===== src/rtl/fetch_decode.sv =====
// fetch_decode: MIPS fetch/decode stage. It fetches over a request/valid
// handshake and presents decoded fields downstream with valid/ready.
// Ports: clock/reset; imem_addr/imem_read/imem_data/imem_valid (fetch);
// redirect/redirect_pc (branch resolution); dec_valid/dec_ready (issue);
// rs/rt/rd/immediate/alu_control plus the control flags; pc_out;
// err_illegal (one-cycle pulse); err_fetch_timeout (sticky).
module fetch_decode #(
  parameter logic [31:0] RESET_PC      = 32'h0000_0000,
  parameter int          FETCH_TIMEOUT = 16
) (
  input  logic        clock,
  input  logic        reset,
  output logic [31:0] imem_addr,
  output logic        imem_read,
  input  logic [31:0] imem_data,
  input  logic        imem_valid,
  input  logic        redirect,
  input  logic [31:0] redirect_pc,
  output logic        dec_valid,
  input  logic        dec_ready,
  output logic [4:0]  rs,
  output logic [4:0]  rt,
  output logic [4:0]  rd,
  output logic [15:0] immediate,
  output logic [1:0]  alu_control,
  output logic        use_imm,
  output logic        reg_write,
  output logic        is_load,
  output logic        is_store,
  output logic        is_branch,
  output logic [31:0] pc_out,
  output logic        err_illegal,
  output logic        err_fetch_timeout
);

  localparam logic [1:0] S_FETCH  = 2'd0;
  localparam logic [1:0] S_DECODE = 2'd1;
  localparam logic [1:0] S_ISSUE  = 2'd2;
  localparam logic [1:0] S_HALT   = 2'd3;

  localparam logic [5:0] OP_R    = 6'b000000;
  localparam logic [5:0] OP_ADDI = 6'b001000;
  localparam logic [5:0] OP_LW   = 6'b100011;
  localparam logic [5:0] OP_SW   = 6'b101011;
  localparam logic [5:0] OP_BEQ  = 6'b000100;

  // Count of the last allowed waiting cycle; a miss (or even a hit)
  // here is the timeout.
  localparam logic [7:0] WAIT_LAST = 8'(FETCH_TIMEOUT - 1);

  logic [1:0]  state;
  logic [31:0] pc;
  logic [31:0] instr;
  logic [7:0]  wait_cnt;

  logic [31:0] pc_inc;
  logic [31:0] pc_redir;

  logic        d_legal;
  logic [1:0]  d_alu;
  logic [4:0]  d_rd;
  logic        d_imm;
  logic        d_wr;
  logic        d_ld;
  logic        d_st;
  logic        d_br;
  logic [5:0]  op;
  logic [5:0]  funct;
  logic        unused_shamt;

  assign op           = instr[31:26];
  assign funct        = instr[5:0];
  assign unused_shamt = ^instr[10:6];

  assign pc_inc    = pc + 32'd4;
  assign pc_redir  = {redirect_pc[31:2], 2'b00};
  assign imem_addr = pc;
  assign imem_read = (state == S_FETCH);
  assign pc_out    = pc;

  always_comb begin
    d_legal = 1'b1;
    d_alu   = 2'b00;
    d_rd    = 5'd0;
    d_imm   = 1'b0;
    d_wr    = 1'b0;
    d_ld    = 1'b0;
    d_st    = 1'b0;
    d_br    = 1'b0;
    unique case (1'b1)
      (op == OP_R): begin
        d_rd = instr[15:11];
        d_wr = 1'b1;
        unique case (funct)
          6'b100000: d_alu = 2'b00;
          6'b100010: d_alu = 2'b01;
          6'b100100: d_alu = 2'b10;
          6'b100101: d_alu = 2'b11;
          default:   d_legal = 1'b0;
        endcase
      end
      (op == OP_ADDI): begin
        d_rd  = instr[20:16];
        d_imm = 1'b1;
        d_wr  = 1'b1;
      end
      (op == OP_LW): begin
        d_rd  = instr[20:16];
        d_imm = 1'b1;
        d_wr  = 1'b1;
        d_ld  = 1'b1;
      end
      (op == OP_SW): begin
        d_imm = 1'b1;
        d_st  = 1'b1;
      end
      (op == OP_BEQ): begin
        d_alu = 2'b01;
        d_br  = 1'b1;
      end
      default: d_legal = 1'b0;
    endcase
  end

  always_ff @(posedge clock or posedge reset) begin
    if (reset) begin
      state             <= S_FETCH;
      pc                <= RESET_PC;
      instr             <= 32'd0;
      wait_cnt          <= 8'd0;
      dec_valid         <= 1'b0;
      rs                <= 5'd0;
      rt                <= 5'd0;
      rd                <= 5'd0;
      immediate         <= 16'd0;
      alu_control       <= 2'b00;
      use_imm           <= 1'b0;
      reg_write         <= 1'b0;
      is_load           <= 1'b0;
      is_store          <= 1'b0;
      is_branch         <= 1'b0;
      err_illegal       <= 1'b0;
      err_fetch_timeout <= 1'b0;
    end else begin
      err_illegal <= 1'b0;
      // Redirect beats everything except HALT, including a
      // coincident dec_ready (handshake done, target wins).
      if (redirect && state != S_HALT) begin
        pc        <= pc_redir;
        dec_valid <= 1'b0;
        wait_cnt  <= 8'd0;
        state     <= S_FETCH;
      end else begin
        unique case (state)
          S_FETCH: begin
            if (wait_cnt == WAIT_LAST) begin
              err_fetch_timeout <= 1'b1;
              state             <= S_HALT;
            end else if (imem_valid) begin
              instr    <= imem_data;
              wait_cnt <= 8'd0;
              state    <= S_DECODE;
            end else begin
              wait_cnt <= wait_cnt + 8'd1;
            end
          end
          S_DECODE: begin
            if (d_legal) begin
              rs          <= instr[25:21];
              rt          <= instr[20:16];
              rd          <= d_rd;
              immediate   <= instr[15:0];
              alu_control <= d_alu;
              use_imm     <= d_imm;
              reg_write   <= d_wr;
              is_load     <= d_ld;
              is_store    <= d_st;
              is_branch   <= d_br;
              dec_valid   <= 1'b1;
              state       <= S_ISSUE;
            end else begin
              err_illegal <= 1'b1;
              pc          <= pc_inc;
              state       <= S_FETCH;
            end
          end
          S_ISSUE: begin
            if (dec_ready) begin
              dec_valid <= 1'b0;
              pc        <= pc_inc;
              state     <= S_FETCH;
            end
          end
          default: begin
          end
        endcase
      end
    end
  end

endmodule


===== config.mk =====
export PLATFORM = ihp-sg13g2
export DESIGN_NAME = fetch_decode
export DESIGN_NICKNAME = d
export VERILOG_FILES = /design/src/rtl/fetch_decode.sv
export SDC_FILE = /design/constraint.sdc
export NUM_CORES = 1
export LEC_CHECK = 0
export BUFFER_PORTS_ARGS = -buffer_cell sg13g2_buf_2
export CORE_MARGIN = 24
export CORE_UTILIZATION = 53
export CTS_CLUSTER_DIAMETER = 100
export DETAILED_ROUTE_END_ITERATION = 12
export GPL_ROUTABILITY_DRIVEN = 0
export PLACE_DENSITY = 0.86
export SYNTH_ARGS = -nofsm -noshare
export SYNTH_HDL_FRONTEND = slang
export SYNTH_SLANG_ARGS = --single-unit

===== constraint.sdc =====
create_clock -name clock -period 3.7 [get_ports clock]
set_input_delay 1.11 -clock clock [delete_from_list [all_inputs] [get_ports clock]]
set_output_delay 1.11 -clock clock [all_outputs]
set_load 0.005 [all_outputs]

---- Yosys cells after proc, flatten, opt, wreduce, memory -nomap -nowiden ----
Index checks and enable logic that the tools add are counted.
storage, ports and cells
  register bits after elaboration ......... 115
  output and inout port bits .............. 106
  bits of input ports ..................... 69
  logic and storage cells ................. 87
cells by class
  equal/unequal tests ..................... 17
  bitwise logic cells ..................... 2
  multiplexer cells ....................... 31
  reductions and logical operators ........ 18
  add/sub/neg operators ................... 2
operators by type and width
  kind                                                    number
  two-way mux 32 bit                                      3
  case mux 32 bit (2 select lines)                        1
  equality test 6 bit (second input constant)             6
  adder 32 x 3 -> 32 bit (second input constant)          1
  two-way mux 8 bit                                       4
  AND reduction 3 bit                                     5
  two-way mux 1 bit                                       12
  case mux 2 bit (3 select lines)                         2
  two-way mux 2 bit                                       5
  case mux 5 bit (2 select lines)                         1
  inequality test 3 bit (second input constant)           3
  adder 8 x 1 -> 8 bit (second input constant)            1
  equality test 8 x 4 -> 1 bit (second input constant)    1
  OR reduction 4 bit                                      2
  equality test 6 x 3 -> 1 bit (second input constant)    1
  equality test 6 x 4 -> 1 bit (second input constant)    1
  zero test 6 bit                                         1
  OR reduction 3 bit                                      2
  inequality test 2 bit (second input constant)           2
  inequality test 4 x 1 -> 1 bit (second input constant)  1
  case mux 1 bit (2 select lines)                         2
  case mux 2 bit (2 select lines)                         1
  AND reduction 4 bit                                     1
  nonzero test 4 bit                                      1
  other kinds (9)                                         10

---- Depth between registers and ports, before layout ----
Gate-level depths: netlist of the first run.
  word-level depth ........................ 7
  gate-level depth with buffers ........... 9
  gate-level depth less buffers ........... 6

---- Worst setup path after synthesis of the first run ----
No wires, ideal clock.
  path type ............................... input-to-reg
  start point ............................. input port redirect
  end point ............................... register reg_write
  arrival time ............................ 1,867 ps
  path slack .............................. 1,706 ps
  required time ........................... 3,573 ps
  cell stages on the path ................. 8
  cells stage by stage .................... buf_1 nand2b_1 nor2_1 nand2_1 buf_2 buf_2 nor3_1 a21oi_1
between the ends
  word-level cells in the longest chain between the ends .. 3
ends and longest elaborated chain
  what                                  RTL line  text
  start: declaration                    17        input logic redirect,
  logical AND 1 bit                     148       if (redirect && state != S_HALT) begin
  inverter 1 bit (no source line)       n/a
  AND reduction 3 bit (no source line)  n/a
  end signal: assignment                175       reg_write <= d_wr;
  end: declaration                      27        output logic reg_write,
No other way between the ends.
A chain may end at the register's enable or synchronous reset.

---- Worst setup path in the final report of the first run ----
  start point ............................. input port redirect
  end point ............................... register immediate[14]
between the ends
  word-level cells in the longest chain between the ends .. 3
ends and longest elaborated chain
  what                                  RTL line  text
  logical AND 1 bit                     148
  inverter 1 bit (no source line)       n/a
  AND reduction 3 bit (no source line)  n/a
  end signal: assignment                172       immediate <= instr[15:0];
  end: declaration                      24        output logic [15:0] immediate,
No other way between the ends.

==> impl_results.md, run 1 <==
- Yosys warnings: 1
- Worst skew pair latency: 360 ps
- Num CTS Buffers: a little under 50
- Setup violation total in the final timing report: 0
- Setup Skew: 8.35 ps
- Pin count of the biggest net entering global routing: 17
- Max-fanout violation count: 1
- Post-synthesis sequential element count: 113
- Metal3 wire length: ~9600 um
- Delay-heaviest family, CP: buffers and inverters
- Power per cell area: roughly 350 mW/mm^2
- Critical Path End Type: flip-flop
- Post-CTS setup buffer count: 0
- Total Routing Usage GR: 0.0905
- Die width: between 150 and 200 um
- Number of fill cells: 831
- Unrepaired setup endpoints after global routing: false
- Drt initial violations: 297
- Period utilisation layout: 0.609
- Setup TNS: 0 ps
- Worst reg2reg startpoint: wait_cnt[0]$_DFFE_PP0P_
- Final nets: ~850
- Synth unique cells: 31
- CP max stage delay: 220 ps
- Mapped Area: 0.0102 sq mm
- Routed wire per std cell: ~30 um
- Final Core Density: 0.694
- Sink Count: 113
- CP cell instances: buf_2, buf_1, nand2b_1, nor2_1, nand2_1, buf_1, buf_1, buf_1, mux2_1
- Fmax achieved: ~0.44 GHz
- Status: finished, violations left
- Required @ worst endpoint: 3940 ps
- Syn avg cell area: 17.7 sq um
- Worst hold slack: 285 ps
- Crit path DAT: ~2500 ps
- Worst Tran Pin Value: 468 ps
- Clock root cell: buf_8
- Slowest CP cell: nand2_1
- Drt via density: around 6.4
- Bufs on Longest Clock Path: 3
- Wire length on Metal4: 958 um
- Hold path start: rd[1]$_DFFE_PP0P_
- Global route overflow: 0
- Pre-antenna DRT Iters: 5
- Crit Path Max Fanout: 8
- Tapcells inserted: 0
- Critical path's most frequent cell: buf_1
- CTS tree: built
- Worst vdd ir: 10.5 mV
- P&R area growth vs syn: 28.2%
- Die area: 0.0349 sq mm
- Core box area: 0.0189 sq mm
- PnR worst setup slack: 1450 ps
- Initial antenna violation count: 0
- Number of diodes: 0
- Initial Util: 0.542
- Critical path launch point type: input port
- Leakage: 474 nW
- Fin. max-slew vios: 0
- Final min period: ~2300 ps
- Cell row count: 36
- DR vias: 5035
- H-tree depth: 5
- Wl on Metal2: between 10000 and 15000 um
- Dpl hpwl: 18200 um
- Kind of critical path: in2reg
- DRC: 0
- WP buf/inv: 5
- Worst Hold Class: reg2reg
- Share of layout cells above drive strength 1: 0.281
- Vias in the first global route: 4950
- Die Span Y: 187 um
- Relative slew slack: 0.813
- Tot Pwr: around 0.0046 W
- Ports: 175
- Max Cap Viol: 0
- Final ANT Viol Nets: 0
- Hold Vio Cnt, Final: 0
- CTS Hold Buffers Added: 0
- Setup WS pre-CTS: 1120 ps
- Port bufs: 168
- WL final: 24000 um
- Post_cts resized: 0
- CP startpoint: redirect
- Mapped Cells: between 500 and 600
- Clock transition at path regs: 20 ps
- Sequential area share after synthesis: 0.541
- Failing checks: max-fanout violations
- First-pass GRT wire length: 35400 um
[power by group]
part | total, W | internal (W) | switching, W
clock network | 0.00180 | 0.00129 | 0.000511
registers | 0.00218 | 0.00203 | 0.000156
logic | 0.000590 | 0.000317 | 0.000273
total | 0.00457 | 0.00363 | 0.000940
[Yosys cell counts, drive strengths merged]
| master | instances | area, sq um |
|---|---|---|
| a21o | 10 | 127 |
| a21oi | 37 | 336 |
| a221oi | 3 | 43.5 |
| a22oi | 26 | 282 |
| and2 | 8 | 72.6 |
| and3 | 7 | 88.9 |
| and4 | 2 | 29.0 |
| buf | 78 | 662 |
| dfrbpq | 113 | 5540 |
| inv | 28 | 152 |
| mux2 | 57 | 1030 |
| nand2 | 43 | 312 |
| nand2b | 7 | 63.5 |
| nand3 | 20 | 181 |
| nand3b | 1 | 12.7 |
| nand4 | 12 | 131 |
| nor2 | 22 | 160 |
| nor2b | 6 | 54.4 |
| nor3 | 6 | 61.7 |
| nor4 | 9 | 131 |
| o21ai | 73 | 662 |
| or2 | 6 | 54.4 |
| or4 | 1 | 14.5 |
| tielo | 1 | 7.26 |
| xor2 | 1 | 14.5 |
[layout make-up]
class,instances,area (sq um),share of cell area
Timing Repair Buffer,225,1940,0.148
Inverter,28,152,0.0116
Clock buffer,49,1500,0.115
Multi-Input combinational cell,357,3870,0.295
Clock inverter,15,81.6,0.00623
Tie cell,4,29.0,0.00221
Sequential cell,113,5540,0.422
[per-stage QoR]
stage	cells	instance area (sq um)
6_report	791	13100
5_1_grt	791	13100
4_1_cts	791	13100
3_5_place_dp	727	11500
3_3_place_gp	727	11500
2_1_floorplan	580	10200
[registers in the layout, summed over array words and instances (netlist names)]
register and cells:
instr 32, is_load 1, is_store 1, imem_addr 30
rs 5, state 2, err_fetch_timeout 1, is_branch 1
reg_write 1, dec_valid 1, rd 5, rt 5
wait_cnt 8, immediate 16, alu_control 2, err_illegal 1
use_imm 1
[per-layer routing]
metal   global-route usage  vias up  part of all wire
Metal1                   -     2499                 -
Metal4            0.000912        2             0.040
Metal2               0.253     2370              0.56
Metal3               0.124      164              0.40
Metal5                   0        -           0.00021
[worst reg2reg max path: cells and delay by family, from the launching register on]
kind | cells | stage delay (ps)
multiplexers | 1 | 210
buffers and inverters | 2 | 460
flip-flops | 1 | 230
AND/OR/NAND/NOR | 4 | 950
[cell families after synthesis]
logic type,count (synthesis),share of synthesized area
AND/OR/NAND/NOR,150,0.134
AO/OA/AOI/OAI,149,0.142
buffers and inverters,106,0.0797
XOR/XNOR,1,0.00142
flip-flops,113,0.541
other,1,0.000710
multiplexers,57,0.101
[worst paths after layout]
path / cells after the start / end / slack [ps]
setup / recovery: 9 / immediate[14]$_DFFE_PP0P_ / 1450
hold / removal: 2 / rd[1]$_DFFE_PP0P_ / 280
setup reg to reg: 7 / instr[23]$_DFFE_PP0P_ / 1730
hold reg to reg: 2 / rd[1]$_DFFE_PP0P_ / 280
max in group asynchronous: 5 / imem_addr[3]$_DFFE_PP0P_ / 1790
min in group asynchronous: 2 / rd[3]$_DFFE_PP0P_ / 1120
[layout by cell type, fill, tap and decap left out, types with 2 or more instances in the layout]
cell / count
nand3_1: 20
nand4_1: 12
buf_8: 33
nor2_1: 22
tielo: 4
a21o_1: 10
a22oi_1: 26
and3_1: 6
and4_1: 2
a21oi_1: 37
nor4_2: 3
nand2_1: 43
nor4_1: 6
dfrbpq_1: 113
and2_1: 8
inv_1: 43
mux2_1: 57
a221oi_1: 3
nand2b_1: 7
o21ai_1: 73
buf_1: 57
nor2b_1: 6
buf_2: 168
nor3_1: 5
buf_16: 16
or2_1: 6
Power figures use the tool's default switching activity.
==> inputs of run 2 (changes only) <==
Clock period 3.7 ns to 2.31 ns, I/O delays scaled along.
==> run 2 against run 1 <==
Net effect: the flow still finishes with violations (max-fanout violations); hold slack about the same; wire length up 2.3%; total power up 60%; register-to-register slack worse by 1300 ps; count of clock-buffer cells in the layout unchanged; critical path depth down 3; sequential power up 60%; via count up 3.4%; die area unchanged; clock skew down 1.1 ps; clock power up 60%; utilization up 0.43 points; critical endpoint is now instr[10]$_DFFE_PP0P_.
==> impl_results.md, run 2 (synthesis results as in run 1) <==
- Status: finished, violations left (unchanged)
- Failing checks: max-fanout violations (unchanged)
- Worst skew pair latency: 360 ps (about the same)
- Final nets: 854 (was 847)
- Max Cap Viol: 0 (unchanged)
- Period utilisation layout: 0.824
- Die width: 187 um (unchanged)
- Fmax achieved: 0.525 GHz
- Sink Count: 113 (unchanged)
- Worst hold slack: 284 ps (was 285 ps)
- CTS Hold Buffers Added: 0 (unchanged)
- Final ANT Viol Nets: 0 (unchanged)
- R2R depth: 6 (was 7)
- Most flops, register: instr (unchanged)
- CTS tree: built (unchanged)
- Cell row count: 36 (unchanged)
- Max-fanout violation count: 1 (unchanged)
- Setup Skew: 7.20 ps (was 8.35 ps)
- Final Core Density: 0.699 (was 0.694)
- Core box area: 0.0189 sq mm (unchanged)
- Bufs on Longest Clock Path: 3 (unchanged)
- First-pass GRT wire length: 36700 um (was 35400 um)
- DRC: 0 (unchanged)
- Total Routing Usage GR: 0.0934 (was 0.0905)
- Tapcells inserted: 0 (unchanged)
- Unrepaired setup endpoints after global routing: false (unchanged)
- Worst vdd ir: 9.62 mV (was 10.5 mV)
- Pin count of the biggest net entering global routing: 17 (unchanged)
- Post-Place Cells: 734 (was 727)
- Placed cell areas: 0.0116 sq mm (was 0.0115 sq mm)
- Worst Hold Class: reg2reg (unchanged)
- Number of fill cells: 839 (was 831)
- Drt initial violations: 395 (was 297)
- Setup violation total in the final timing report: 0 (unchanged)
- Commonest cells after routing, fill and taps aside: buf_2 (171), dfrbpq_1 (113), o21ai_1 (73), buf_1 (59), mux2_1 (57) (was buf_2 (168), dfrbpq_1 (113), o21ai_1 (73), mux2_1 (57), buf_1 (57))
- Hold Vio Cnt, Final: 0 (unchanged)
- P&R area growth vs syn: 29.0% (was 28.2%)
- Cell area after layout: 0.0132 sq mm (was 0.0131 sq mm)
- Share of layout cells above drive strength 1: 0.286 (was 0.281)
- Worst Tran Pin Value: 483 ps (was 468 ps)
- Crit path DAT: 2140 ps (was 2490 ps)
- Initial antenna violation count: 0 (unchanged)
- Number of diodes: 0 (unchanged)
- Clock transition at path regs: 20 ps (about the same)
- Routed wire per std cell: 30.8 um (was 30.4 um)
- Power per cell area: 556 mW/mm^2 (was 349 mW/mm^2)
- Post_cts resized: 0 (unchanged)
- Most common cell after layout, fill and taps aside: buf_2 (unchanged)
- Finished Layout Cells: 798 (was 791)
- Critical Path End Type: flip-flop (unchanged)
- Die Span Y: 187 um (unchanged)
- Ports: 175 (unchanged)
- Relative slew slack: 0.807 (was 0.813)
- Global route overflow: 0 (unchanged)
- Num CTS Buffers: 49 (unchanged)
- Post-CTS setup buffer count: 0 (unchanged)
- Clock root cell: buf_8 (unchanged)
- Hold depth: 2 (unchanged)
- Fin. max-slew vios: 0 (unchanged)
- Leakage: 468 nW (was 474 nW)
- Critical path launch point type: flip-flop (was input port)
- Final min period: 1900 ps
- Setup TNS: 0 ps (unchanged)
- Drt via density: 6.53 (was 6.37)
- Vias in the first global route: 5036 (was 4950)
- DR vias: 5207 (was 5035)
- Required @ worst endpoint: 2550 ps (was 3940 ps)
- Kind of critical path: reg2reg (was in2reg)
- Port bufs: 168 (unchanged)
- WL final: 24600 um (was 24000 um)
- Initial Util: 0.542 (unchanged)
- Die area: 0.0349 sq mm (unchanged)
- Max reg flops: 32 (unchanged)
- Crit Path Max Fanout: 8 (unchanged)
- H-tree depth: 5 (unchanged)
- Pre-antenna DRT Iters: 5 (unchanged)
- Dpl hpwl: 18700 um (was 18200 um)
run 2: area by class of cell:
class / instances / area (sq um) / area share
tie cells: 4 / 29.0 / 0.00220
repair buffers: 232 / 2020 / 0.153
clock inverters: 15 / 81.6 / 0.00619
flip-flops and latches: 113 / 5540 / 0.420
multi-input cells: 357 / 3870 / 0.293
inverters: 28 / 154 / 0.0117
clock buffers: 49 / 1500 / 0.114
run 2: per-stage QoR:
step | power [W] | setup slack (ps)
after floorplan | 0.00395 | 419
after detailed placement | 0.00447 | 351
after CTS | 0.00736 | 442
after global routing | 0.00759 | 267
after global placement | 0.00440 | 390
final | 0.00733 | 407
run 2: power by group:
group	total [W]	switching (W)	internal [W]
Clock	0.00288	0.000809	0.00207
Combinational	0.000965	0.000450	0.000515
Sequential	0.00349	0.000247	0.00324
run 2: path summary, 6_finish.rpt:
path / startpoint / slack, ps / to
min in group asynchronous: reset / 770 / rt[4]$_DFFE_PP0P_
hold reg to reg: immediate[2]$_DFFE_PP0P_ / 280 / immediate[2]$_DFFE_PP0P_
setup reg to reg: state[1]$_DFFE_PP0P_ / 410 / instr[10]$_DFFE_PP0P_
max in group asynchronous: reset / 1110 / instr[24]$_DFFE_PP0P_
hold / removal: immediate[2]$_DFFE_PP0P_ / 280 / immediate[2]$_DFFE_PP0P_
setup / recovery: state[1]$_DFFE_PP0P_ / 410 / instr[10]$_DFFE_PP0P_
run 2: critical path, cell delays in order (launching register included):
cell      delay (ps)
dfrbpq_1         250
nor2_1           210
nor2b_1          350
nand3_1          500
buf_1            200
buf_4            130
mux2_1           150
run 2: metal layers:
metal | track usage | vias to the layer above | wire (um)
Metal2 | 0.263 | 2450 | 13700
Metal1 | - | 2516 | -
Metal5 | 0 | - | 0
Metal3 | 0.126 | 241 | 9460
Metal4 | 0.00104 | 0 | 1410
==> inputs of run 3 (changes only) <==
Clock period 2.31 ns to 1.8 ns, I/O delays scaled along.
==> run 3 against run 2 <==
Net effect: the run still ends with max-fanout violations unresolved; hold slack got worse by 4.2 ps; fmax rose by 14%; count of clock-buffer cells in the layout did not move; via count fell by 0.96%; critical path depth rose by 1; clock skew rose by 7.0 ps; critical path type unchanged; largest power group unchanged.
==> impl_results.md, run 3 (synthesis results as in run 1) <==
- Tot Pwr: 0.00942 W (was 0.00733 W)
- Kind of critical path: reg2reg (unchanged)
- Power per cell area: 711 mW/mm^2 (was 556 mW/mm^2)
- GR peak layer: Metal2 (unchanged)
- Die area: 0.0349 sq mm (unchanged)
- Clock root cell: buf_8 (unchanged)
- CTS tree: built (unchanged)
- Port bufs: 168 (unchanged)
- H-tree depth: 5 (unchanged)
- Fmax achieved: 0.599 GHz (was 0.525 GHz)
- Pre-antenna DRT Iters: 4 (was 5)
- Setup Skew: 14.2 ps (was 7.20 ps)
- Most flops, register: instr (unchanged)
- Max Cap Viol: 0 (unchanged)
- Final ANT Viol Nets: 0 (unchanged)
- Routed wire per std cell: 30.7 um (was 30.8 um)
- Initial Util: 0.542 (unchanged)
- Share of layout cells above drive strength 1: 0.295 (was 0.286)
- Leakage: 466 nW (was 468 nW)
- Crit path DAT: 1910 ps (was 2140 ps)
- Flop pwr share: 0.475 (was 0.476)
- DRC: 0 (unchanged)
- Final Core Density: 0.702 (was 0.699)
- Final min period: 1670 ps (was 1900 ps)
- Clock power share: 0.394 (was 0.392)
- Total Routing Usage GR: 0.0935 (was 0.0934)
- Critical Path End Type: flip-flop (unchanged)
- Net Sw Power: 0.00194 W (was 0.00151 W)
- Crit Path Max Fanout: 8 (unchanged)
- CTS Hold Buffers Added: 0 (unchanged)
- Worst skew pair latency: 370 ps (was 360 ps)
- Commonest cells after routing, fill and taps aside: buf_2 (179), dfrbpq_1 (113), o21ai_1 (73), mux2_1 (57), buf_1 (56) (was buf_2 (171), dfrbpq_1 (113), o21ai_1 (73), buf_1 (59), mux2_1 (57))
- Core box area: 0.0189 sq mm (unchanged)
- Sink Count: 113 (unchanged)
- First-pass GRT wire length: 36600 um (was 36700 um)
- Worst vdd ir: 18.4 mV (was 9.62 mV)
- Clock transition at path regs: 30 ps (was 20 ps)
- Setup violation total in the final timing report: 0 (unchanged)
- Setup TNS: 0 ps (unchanged)
- DR vias: 5157 (was 5207)
- Most common cell after layout, fill and taps aside: buf_2 (unchanged)
- Number of diodes: 0 (unchanged)
- Tapcells inserted: 0 (unchanged)
- Metal4 Usage GRT: 0.00352 (was 0.00104)
- P&R area growth vs syn: 29.6% (was 29.0%)
- Failing checks: max-fanout violations (unchanged)
- Sw frac: 0.206 (was 0.205)
- Drt initial violations: 351 (was 395)
- Period utilisation layout: 0.927 (was 0.824)
- Post_cts resized: 0 (unchanged)
- Internal power: 0.00748 W (was 0.00583 W)
- GR Util Metal2: 0.258 (was 0.263)
- Die Span Y: 187 um (unchanged)
- Max-fanout violation count: 1 (unchanged)
- Global route overflow: 0 (unchanged)
- Worst Tran Pin Value: 408 ps (was 483 ps)
- Relative slew slack: 0.837 (was 0.807)
- Hold Vio Cnt, Final: 0 (unchanged)
- Dpl hpwl: 18400 um (was 18700 um)
- Cell row count: 36 (unchanged)
- Pin count of the biggest net entering global routing: 17 (unchanged)
- Required @ worst endpoint: 2040 ps (was 2550 ps)
- Status: finished, violations left (unchanged)
- WL final: 24700 um (was 24600 um)
- Final nets: 860 (was 854)
- Ports: 175 (unchanged)
- Worst Hold Class: reg2reg (unchanged)
- Initial antenna violation count: 0 (unchanged)
- Comb pwr share: 0.131 (was 0.132)
- Drt via density: 6.41 (was 6.53)
- Bufs on Longest Clock Path: 3 (unchanged)
- Grt Metal3 use: 0.128 (was 0.126)
- Unrepaired setup endpoints after global routing: false (unchanged)
- Critical path launch point type: flip-flop (unchanged)
- Fin. max-slew vios: 0 (unchanged)
- Die width: 187 um (unchanged)
- Max reg flops: 32 (unchanged)
- Vias in the first global route: 5080 (was 5036)
- Num CTS Buffers: 49 (unchanged)
## run 3: metrics by stage
step                hold WS, ps  setup slack [ps]  instance area [sq um]  cells
global route                302              10.2                  13300    804
CTS                         283               159                  13200    803
detailed placement          276               144                  11700    739
finish                      280               131                  13300    804
global placement            273               220                  11700    739
floorplan                   270              62.0                  10200    580
## run 3: power by group through the flow
stage	Clock [W]	Combinational (W)	Sequential (W)
after floorplan	0	0.000661	0.00441
after detailed placement	0	0.00123	0.00449
after CTS	0.00372	0.00125	0.00448
final	0.00371	0.00124	0.00448
after global placement	0	0.00119	0.00446
after global routing	0.00387	0.00135	0.00453
## run 3: layout make-up
type	count	area, sq um
Clock buffer	49	1500
Clock inverter	15	81.6
Multi-Input combinational cell	357	3870
Timing Repair Buffer	238	2080
Fill cell	819	5620
Tie cell	4	29.0
Inverter	28	154
Sequential cell	113	5540
## run 3: critical path, stage by stage (launching register included)
cell	delay (ps)
dfrbpq_1	240
and3_1	210
nand4_1	230
buf_1	210
nor2_1	290
nand4_1	200
o21ai_1	80
a21oi_1	80
## run 3: routing by layer
layer | routed length, um | vias up | part of all wire
Metal1 | - | 2520 | -
Metal2 | 13800 | 2434 | 0.56
Metal3 | 9710 | 203 | 0.39
Metal4 | 1220 | 0 | 0.049
Metal5 | 0 | - | 0
## run 3: path summary, 6_finish.rpt
path	startpoint	end	slack [ps]	cells after the start
max	imem_addr[3]$_DFFE_PP0P_	imem_addr[12]$_DFFE_PP0P_	130	7
min reg2reg	rd[2]$_DFFE_PP0P_	rd[2]$_DFFE_PP0P_	280	2
min	rd[2]$_DFFE_PP0P_	rd[2]$_DFFE_PP0P_	280	2
max reg2reg	imem_addr[3]$_DFFE_PP0P_	imem_addr[12]$_DFFE_PP0P_	130	7
max in group asynchronous	reset	instr[20]$_DFFE_PP0P_	850	4
min in group asynchronous	reset	use_imm$_DFFE_PP0P_	530	3
## run 3: repair_timing
action | CTS | global route
hold endpoints to repair | 0 | 0
endpoints found under the setup margin | 0 | 19
setup buffers | 0 | 1
